$ cat src/rtl/nios_nios2_gen2_0_cpu_oci_dct_packer.sv
// Packs DCT trace entries into fixed-width frames and queues them in a small FIFO.
// A test_ending request flushes any partial frame, then waits for the FIFO to drain.
module nios_nios2_gen2_0_cpu_oci_dct_packer #(
    parameter int ENTRY_W    = 2,
    parameter int DEPTH      = 15,
    parameter int CNT_W      = 4,
    parameter int FIFO_DEPTH = 4
) (
    input  logic                       clk,
    input  logic                       reset_n,
    input  logic                       entry_valid,
    input  logic [ENTRY_W-1:0]         entry_data,
    input  logic                       test_ending,
    output logic                       frame_valid,
    input  logic                       frame_ready,
    output logic [ENTRY_W*DEPTH-1:0]   dct_buffer,
    output logic [CNT_W-1:0]           dct_count,
    output logic                       overflow,
    output logic                       test_has_ended
);

    localparam int FW = ENTRY_W * DEPTH;
    localparam int PW = $clog2(FIFO_DEPTH);

    typedef struct packed {
        logic [FW-1:0]    data;
        logic [CNT_W-1:0] cnt;
    } frame_t;

    typedef enum logic [1:0] {RUN, FLUSH, DRAIN, ENDED} state_t;

    state_t           state, state_nx;
    logic [FW-1:0]    acc, acc_nx;
    logic [CNT_W-1:0] acc_cnt, acc_cnt_nx;
    frame_t           mem [FIFO_DEPTH];
    frame_t           head, push_frame;
    logic [PW:0]      wptr, rptr;
    logic             empty, full, pop, space, push, drop;

    // Extra pointer bit separates full from empty.
    assign empty = (wptr == rptr);
    assign full  = (wptr[PW] != rptr[PW]) && (wptr[PW-1:0] == rptr[PW-1:0]);
    assign pop   = !empty && frame_ready;
    assign space = !full || pop;

    assign head           = mem[rptr[PW-1:0]];
    assign frame_valid    = !empty;
    assign dct_buffer     = empty ? '0 : head.data;
    assign dct_count      = empty ? '0 : head.cnt;
    assign test_has_ended = (state == ENDED);

    always_comb begin
        state_nx   = state;
        acc_nx     = acc;
        acc_cnt_nx = acc_cnt;
        push       = 1'b0;
        drop       = 1'b0;
        push_frame = '0;
        case (state)
            RUN: begin
                if (entry_valid) begin
                    acc_nx[int'(acc_cnt)*ENTRY_W +: ENTRY_W] = entry_data;
                    acc_cnt_nx = acc_cnt + 1'b1;
                    if (acc_cnt == CNT_W'(DEPTH-1)) begin
                        push_frame = '{data: acc_nx, cnt: CNT_W'(DEPTH)};
                        push       = space;
                        drop       = !space;
                        acc_nx     = '0;
                        acc_cnt_nx = '0;
                    end
                end
                if (test_ending) state_nx = FLUSH;
            end
            FLUSH: begin
                // Partial frame waits for room rather than being dropped.
                if (acc_cnt == '0) begin
                    state_nx = DRAIN;
                end else if (space) begin
                    push_frame = '{data: acc, cnt: acc_cnt};
                    push       = 1'b1;
                    acc_nx     = '0;
                    acc_cnt_nx = '0;
                    state_nx   = DRAIN;
                end
            end
            DRAIN: begin
                if (empty) state_nx = ENDED;
            end
            default: ;
        endcase
    end

    always_ff @(posedge clk or negedge reset_n) begin
        if (!reset_n) begin
            state    <= RUN;
            acc      <= '0;
            acc_cnt  <= '0;
            wptr     <= '0;
            rptr     <= '0;
            overflow <= 1'b0;
        end else begin
            state   <= state_nx;
            acc     <= acc_nx;
            acc_cnt <= acc_cnt_nx;
            if (push) wptr <= wptr + 1'b1;
            if (pop)  rptr <= rptr + 1'b1;
            if (drop) overflow <= 1'b1;
        end
    end

    // Storage needs no reset: outputs are masked while the FIFO is empty.
    always_ff @(posedge clk) begin
        if (push) mem[wptr[PW-1:0]] <= push_frame;
    end

endmodule

$ cat config.mk
export PLATFORM = ihp-sg13g2
export DESIGN_NAME = nios_nios2_gen2_0_cpu_oci_dct_packer
export DESIGN_NICKNAME = d
export VERILOG_FILES = /design/src/rtl/nios_nios2_gen2_0_cpu_oci_dct_packer.sv
export SDC_FILE = /design/constraint.sdc
export NUM_CORES = 1
export LEC_CHECK = 0
export BUFFER_PORTS_ARGS = -buffer_cell sg13g2_buf_4
export CAP_MARGIN = 30
export CORE_MARGIN = 20
export CORE_UTILIZATION = 56
export DETAILED_ROUTE_END_ITERATION = 8
export PLACE_DENSITY = 0.77
export SKIP_CTS_REPAIR_TIMING = 1
export SYNTH_ARGS = -nofsm -noshare
export SYNTH_HDL_FRONTEND = slang
export SYNTH_SLANG_ARGS = --single-unit
$ cat constraint.sdc
create_clock -name clk -period 1.6 [get_ports clk]
set_input_delay 0 -clock clk [delete_from_list [all_inputs] [get_ports clk]]
set_output_delay 0 -clock clk [all_outputs]
set_load 0.01 [all_outputs]
==> run metrics, run 1 <==
placed cells 932; area grow syn2layout 21.64%; TritonCTS clock tree built; Min-Delay Path Class input pin to async pin; Slew @ Worst Pin 0.3196 ns; final setup margin 0.006568 ns; Max Cap Viol 0; placed inst area 17520 sq um; #FFs+latches synth 179; initial DRC count 341; Setup crit end kind flip-flop; setup tns final 0 ns; cts bufs inserted 49; area of the multi-input gates 6251 sq um; I/O pins 44; area share of the leading cell type in the synthesized netlist 0.5493; starting density of the core 0.5829; relative slew slack 0.8726; Clock Tree Buf Depth 3; RSZ-0062 raised after global routing yes; Worst R2R Path Depth 7; Synth area leaders dfrbpq_1, mux2_1, mux4_1, buf_8, a21oi_1; Layout fillers 1148; Die Area 43610 sq um; worst path arrival time 1.84 ns; Yosys warnings 1; antenna violations before repair 0; synthesized instance count 716; global route total overflow 0; Leak 645.6 nW; root buf cell buf_8; WL Metal3 12030 um; Residual DRC 0; top post-synthesis cells by count dfrbpq_1, mux2_1, nor2_1; average vias per placed instance 6.081; CP startpoint kind flip-flop; share of cells above drive strength 1 0.1650; most frequent cell after synthesis dfrbpq_1; largest net degree at the start of global routing 17; Num Clock Sinks 179; 1st-pass router iterations 4; final cell count without fillers 1012; Final HPWL DP 20590 um; Netlist cell types 33; Placeable Area 27380 sq um; Yosys top cell by area dfrbpq_1; Core Util, Final 0.7091; Sequential cell area 8773 sq um; Mapped Avg Cell Area 22.29 sq um; Site Rows 43; IR drop worst, VDD 8538 uV; final wirelength 28070 um; clk_skew 0.004529 ns; fin. max-slew vios 0; # diodes 0; failing checks max-fanout violations; maximum clock frequency 0.6276 GHz; vias 6154; Seq/Total Area, Yosys 0.5493; highest net fanout along the worst path 8; setup slack at placement -0.04611 ns; crit path kind flip-flop to flip-flop; Clock transition at path regs 0.03 ns; Final Hold Violating Endpoints 0; die height 208.8 um; predominant post-synthesis flop cell dfrbpq_1; Setup violations, final 0; first-pass GRT wire length 43910 um; routability cong. 0.4939; max-fanout violation count 1; CTS H-tree depth 5; Total GRT Usage 0.08559; status finished, violations left; Die X 208.8 um; post-route design area 19420 sq um; P per Cell Area 672.1 nW/um^2; Well Taps 0; IO buf count 43; vias in the first global route 6483; Metal4 WL post-DR 1036 um; worst-skew pair later-pin latency 0.37 ns; Final period util 0.9959; Tmin final 1.593 ns; ANT nets after route 0; CP required 1.85 ns; Syn Std Cell Area 15960 sq um; WL Metal2 14940 um; Layout Nets 1008; wire per inst 27.74 um
-- critical path, stage by stage, from the launching register on --
cell	delay, ns
dfrbpq_1	0.26
and2_1	0.15
nand4_1	0.13
buf_1	0.15
a221oi_1	0.22
buf_4	0.21
buf_1	0.16
mux2_1	0.19
-- area by class of cell --
class / count / share of cell area
Clock buffer: 49 / 0.07746
Clock inverter: 13 / 0.003644
Inverter: 19 / 0.005326
Multi-Input combinational cell: 461 / 0.3219
Sequential cell: 179 / 0.4518
Tie cell: 136 / 0.05083
Timing Repair Buffer: 155 / 0.08905
-- kinds of logic after synthesis --
kind of cell,share of synthesized area
other,0.0004547
XOR/XNOR,0.01091
flip-flops,0.5493
AO/OA/AOI/OAI,0.06557
buffers and inverters,0.05956
AND/OR/NAND/NOR,0.1103
multiplexers,0.2039
-- report_power, final --
group          switching [mW]  internal (mW)
Sequential              0.108           6.33
Combinational           0.851           1.34
Clock                    1.43           2.99
Total                    2.39           10.7
-- worst paths after layout --
check,slack [ns],end,startpoint
setup reg to reg,0.007,mem[1][30],acc_cnt[3]
hold / removal,0.21,acc[28],reset_n
hold reg to reg,0.27,acc[28],acc[28]
min in group clk,0.22,rptr[0],frame_ready
max in group asynchronous,0.90,acc[14],reset_n
setup / recovery,0.007,mem[1][30],acc_cnt[3]
-- sequential cells by signal, indices dropped and copies added, names as in the netlist --
register and cells:
acc_cnt 4, acc 30, overflow 1, rptr 3, wptr 3, mem 136
state 2
-- per-layer routing --
| metal | vias up | global-route usage | share of wire |
|---|---|---|---|
| Metal1 | 3130 | - | - |
| Metal2 | 2855 | 0.2175 | 0.53 |
| Metal3 | 164 | 0.1331 | 0.43 |
| Metal4 | 5 | 0.001309 | 0.037 |
| Metal5 | - | 0 | 0.0024 |
-- per-stage QoR --
step           hold WS (ns)  total power, mW
6_report             0.2117            13.05
5_1_grt              0.1931            13.45
4_1_cts             -0.1864            13.02
3_5_place_dp         0.2158            8.609
3_3_place_gp         0.2078            8.563
2_1_floorplan       0.09701            8.108
-- cell usage in the layout (no fill, tap or decap), types with 3 or more instances in the layout --
master	Yosys	routed
a22oi_1	8	8
nand3_1	10	10
nand2b_1	11	11
buf_16	0	16
a21oi_2	3	4
inv_1	19	32
nor3_1	3	3
a221oi_1	9	9
mux4_1	34	34
mux2_1	108	108
nand4_1	4	4
tiehi	1	136
a21oi_1	51	50
buf_8	21	38
dfrbpq_1	179	177
buf_1	17	57
a21o_1	9	8
o21ai_1	23	23
dlygate4sd3_1	0	6
nor2b_1	8	8
xnor2_1	8	8
and2_2	14	14
and2_1	49	49
buf_2	6	30
buf_4	12	57
and3_1	3	3
nor2_1	56	55
nand2_1	38	37
xor2_1	4	4
Power figures use the tool's default switching activity.
==> run 2: changes to the inputs <==
--- a/config.mk
+++ b/config.mk
@@ -8,10 +8,11 @@
 export BUFFER_PORTS_ARGS = -buffer_cell sg13g2_buf_4
 export CAP_MARGIN = 30
 export CORE_MARGIN = 20
-export CORE_UTILIZATION = 56
+export CORE_UTILIZATION = 55
 export DETAILED_ROUTE_END_ITERATION = 8
-export PLACE_DENSITY = 0.77
+export PLACE_DENSITY = 0.79
 export SKIP_CTS_REPAIR_TIMING = 1
+export SLEW_MARGIN = 20
 export SYNTH_ARGS = -nofsm -noshare
 export SYNTH_HDL_FRONTEND = slang
 export SYNTH_SLANG_ARGS = --single-unit
==> constraint.sdc (replaced) <==
create_clock -name clk -period 1.3 [get_ports clk]
set_input_delay 0 -clock clk [delete_from_list [all_inputs] [get_ports clk]]
set_output_delay 0 -clock clk [all_outputs]
set_load 0.01 [all_outputs]
==> run metrics, run 2 (synthesis results as in run 1) <==
vias in the first global route 6374; Max Cap Viol 0; Num Clock Sinks 179; max reg flops 136; setup tns final -5.567 ns; Clock transition at path regs 0.03 ns; commonest non-fill, non-tap cell in the layout dfrbpq_1; ANT nets after route 0; WL Metal3 12360 um; status finished, violations left; I/O pins 44; Die X 210.4 um; P per Cell Area 786.1 nW/um^2; Final period util 1.107; Tmin final 1.439 ns; IO buf count 43; initial DRC count 388; IR drop worst, VDD 10070 uV; clk_skew 0.006892 ns; antenna violations before repair 0; cts bufs inserted 49; Site Rows 44; wire per inst 28.51 um; worst-skew pair later-pin latency 0.38 ns; Overall Power 16.65 mW; Final HPWL DP 19940 um; average vias per placed instance 6.035; vias 6470; CTS H-tree depth 5; Slew @ Worst Pin 0.3133 ns; # diodes 0; Metal4 WL post-DR 1559 um; first-pass GRT wire length 42770 um; Clock Tree Buf Depth 3; Min-Delay Path Class input pin to flip-flop; most used cells in the layout excluding fill and tap cells dfrbpq_1, tiehi, mux2_1, buf_1, buf_8; TritonCTS clock tree built; fin. max-slew vios 0; Die Area 44250 sq um; routability cong. 0.4815; failing checks max-fanout violations, negative setup slack; CP Capture Point mem[3][26]; Worst R2R Path Depth 9; setup slack at placement -0.1963 ns; Core Util, Final 0.7495; Hold Slack 0.1217 ns; crit path kind flip-flop to flip-flop; RR Endpoint mem[3][26]; RSZ-0062 raised after global routing yes; root buf cell buf_8; share of cells above drive strength 1 0.2649; 1st-pass router iterations 4; area grow syn2layout 32.69%; WL Metal2 16630 um; Leak 645.5 nW; relative slew slack 0.8751; starting density of the core 0.5648; die height 210.4 um; Final Hold Violating Endpoints 0; setup slack, reg-to-reg -0.14 ns; CP startpoint kind flip-flop; CP required 1.54 ns; Total GRT Usage 0.08309; final setup margin -0.1390 ns; final wirelength 30560 um; largest net degree at the start of global routing 17; worst path arrival time 1.67 ns; Setup violations, final 134; maximum clock frequency 0.6949 GHz; Critical R2R Launch rptr[0]; max-fanout violation count 1; Residual DRC 0; Setup crit end kind flip-flop; Well Taps 0; Critical Path Source rptr[0]; global route total overflow 0; highest net fanout along the worst path 8; Placeable Area 28260 sq um; Layout Nets 1068
==> run 2: cell types whose count changed in the layout (fill, tap and decap cells not counted), moves of 4 or more <==
cell / change
dfrbpq_2: +4
buf_1: +15
buf_4: +6
buf_8: +31
a21oi_1: -32
buf_2: -4
and2_1: -9
buf_16: +13
dfrbpq_1: -4
nor2_2: +22
and2_2: +9
a21oi_2: +32
nor2_1: -22
==> run 2: worst min-delay path by stage <==
stage                  start  endpoint  slack [ns]  cells past startpoint
2_1_floorplan        reset_n    acc[0]         0.1                      0
3_3_place_gp     frame_ready   rptr[0]        0.20                      3
3_5_place_dp     frame_ready   rptr[0]        0.21                      3
4_1_cts        entry_data[1]   acc[27]       -0.20                      3
5_1_grt          entry_valid   acc[27]        0.12                      5
6_report         entry_valid    acc[6]        0.12                      5
==> run 2: worst max-delay path: stages, from the launching register on <==
cell      delay, ns
dfrbpq_2       0.20
xor2_1         0.18
nor2_2         0.08
buf_2          0.10
a221oi_1       0.23
buf_4          0.21
buf_16         0.10
buf_16         0.07
nor2_2         0.03
a21oi_1        0.09
==> run 2: routing by layer <==
metal / vias up / share of wire / global-route usage
Metal4: 6 / 0.051 / 0
Metal2: 2983 / 0.54 / 0.2061
Metal5: - / 0.00036 / 0
Metal1: 3260 / - / -
Metal3: 221 / 0.40 / 0.1341
==> run 2: layout make-up <==
class                           instances  area (sq um)
Fill cell                            1053          7080
Tie cell                              136         987.0
Inverter                               19         103.4
Sequential cell                       179          8780
Multi-Input combinational cell        461          6543
Clock inverter                         13         70.76
Clock buffer                           49          1504
Timing Repair Buffer                  215          3193
==> run 2: per-stage QoR <==
step           cell area [sq um]  instances
2_1_floorplan              16940        851
3_3_place_gp               18070        970
3_5_place_dp               18070        970
4_1_cts                    19640       1032
5_1_grt                    21180       1072
6_report                   21180       1072
==> run 2: report_power, final <==
group	switching, mW	internal [mW]	total [mW]
Combinational	1.20	2.05	3.25
Sequential	0.119	7.80	7.92
Clock	1.80	3.68	5.48
==> run 3: changes to the inputs <==
--- a/config.mk
+++ b/config.mk
@@ -11,6 +11,7 @@
 export CORE_UTILIZATION = 55
 export DETAILED_ROUTE_END_ITERATION = 8
 export PLACE_DENSITY = 0.79
+export REMOVE_ABC_BUFFERS = 1
 export SKIP_CTS_REPAIR_TIMING = 1
 export SLEW_MARGIN = 20
 export SYNTH_ARGS = -nofsm -noshare
==> run metrics, run 3 (synthesis results as in run 1) <==
status finished, violations left; failing checks max-fanout violations, negative setup slack; Worst R2R Path Depth 9; Slew @ Worst Pin 0.2989 ns; WP buf/inv 4; max-fanout violation count 1; Leak 646.9 nW; placed cells 973; Min-Delay Path Class input pin to flip-flop; maximum clock frequency 0.7235 GHz; final wirelength 30090 um; # diodes 0; Die X 210.4 um; crit path kind flip-flop to flip-flop; Max Cap Viol 0; hold path depth 5; clk_skew 0.01491 ns; routability cong. 0.4886; starting density of the core 0.5648; Critical R2R Launch state[0]; CP startpoint kind flip-flop; Tmin final 1.382 ns; area grow syn2layout 34.50%; Crit path top cell by count buf_8; worst path arrival time 1.64 ns; GR Metal4 Demand/Resource 0.001094; CP max stage delay 0.19 ns; average vias per placed instance 5.936; CTS H-tree depth 5; Top delay family on crit path buffers and inverters; Final Hold Violating Endpoints 0; RR Endpoint mem[0][4]; die height 210.4 um; initial DRC count 411; share of cells above drive strength 1 0.2671; final setup margin -0.08220 ns; Metal2 GRT Util 0.2053; Num Clock Sinks 179; Total GRT Usage 0.08200; setup slack, reg-to-reg -0.08 ns; worst-skew pair later-pin latency 0.38 ns; 1st-pass router iterations 4; antenna violations before repair 0; cts bufs inserted 49; CP required 1.56 ns; Overall Power 16.79 mW; Clock transition at path regs 0.03 ns; Hold Slack 0.1054 ns; wire per inst 27.81 um; Min-Delay Endpoint acc_cnt[0]; max reg flops 136; CP cell instances buf_2, nor2b_2, nand2_2, buf_1, o21ai_1, buf_8, buf_8, and2_2, mux2_1; min-delay src entry_valid; Final HPWL DP 19880 um; IO buf count 43; Setup crit end kind flip-flop; final cell count without fillers 1082; first-pass GRT wire length 42580 um; vias in the first global route 6413; Layout Nets 1078; Placeable Area 28260 sq um; P per Cell Area 781.8 nW/um^2; highest net fanout along the worst path 8; I/O pins 44; fin. max-slew vios 0; Well Taps 0; largest net degree at the start of global routing 17; RSZ-0062 raised after global routing yes; GRT Max-Usage Layer Metal2; Die Area 44250 sq um; Metal3 usage 0.1300; ANT nets after route 0; global route total overflow 0; Residual DRC 0; Site Rows 44; TritonCTS clock tree built; Clock Tree Buf Depth 3; relative slew slack 0.8808; root buf cell buf_8; Slowest-stage cell, CP dfrbpq_1; Final period util 1.063; Setup violations, final 123; most used cells in the layout excluding fill and tap cells dfrbpq_1, tiehi, mux2_1, buf_8, buf_1; vias 6423; commonest non-fill, non-tap cell in the layout dfrbpq_1; IR drop worst, VDD 27060 uV
==> run 3: cell count changes in the layout (fill, tap and decap cells not counted), moves of 3 or more <==
cell     change
a21oi_1     +13
a21oi_2     -13
buf_1        -7
buf_16       +6
buf_2       +15
buf_4       -10
buf_8        +6
nor2b_1      -3
nor2b_2      +3
==> run 3: worst min-delay path, cell delays in order <==
cell and delay (ns):
buf_4 0.07, nand2_1 0.14, nor2_2 0.13, nor2_1 0.06, nor2_1 0.03
==> run 3: final cells by class <==
class,instances,area (sq um)
repair buffers,225,3547
flip-flops and latches,179,8780
multi-input cells,461,6477
clock inverters,13,70.76
fillers,1004,6791
tie cells,136,987.0
clock buffers,49,1504
inverters,19,103.4
==> run 3: per-stage QoR <==
step	worst slack [ns]	TNS (ns)	util	instance area [sq um]
5_1_grt	-0.1505	-16.18	0.7597	21470
2_1_floorplan	-2.628	-443.17	-	16100
4_1_cts	-0.4162	-20.18	0.6988	19750
3_5_place_dp	-0.1161	-7.507	0.6431	18170
6_report	-0.08220	-6.014	0.7597	21470
3_3_place_gp	-0.04924	-2.650	0.6431	18170
==> run 3: metal layers <==
| layer | vias to the layer above | wire length, um |
|---|---|---|
| Metal1 | 3276 | - |
| Metal2 | 2935 | 16280 |
| Metal3 | 208 | 12560 |
| Metal4 | 4 | 1238 |
| Metal5 | - | 6 |
==> run 3: worst max-delay path by stage <==
| stage | start | to | cells past startpoint |
|---|---|---|---|
| final | state[0] | mem[0][4] | 9 |
| after floorplan | rptr[0] | mem[3][10] | 4 |
| after global placement | state[0] | mem[3][5] | 7 |
| after global routing | state[0] | mem[0][12] | 9 |
| after CTS | rptr[0] | dct_buffer[26] | 6 |
| after detailed placement | state[0] | mem[1][19] | 7 |
==> run 3: report_power, final <==
group	switching (mW)	internal, mW
registers	0.115	7.80
clock network	1.80	3.68
logic	1.21	2.18
total	3.12	13.7
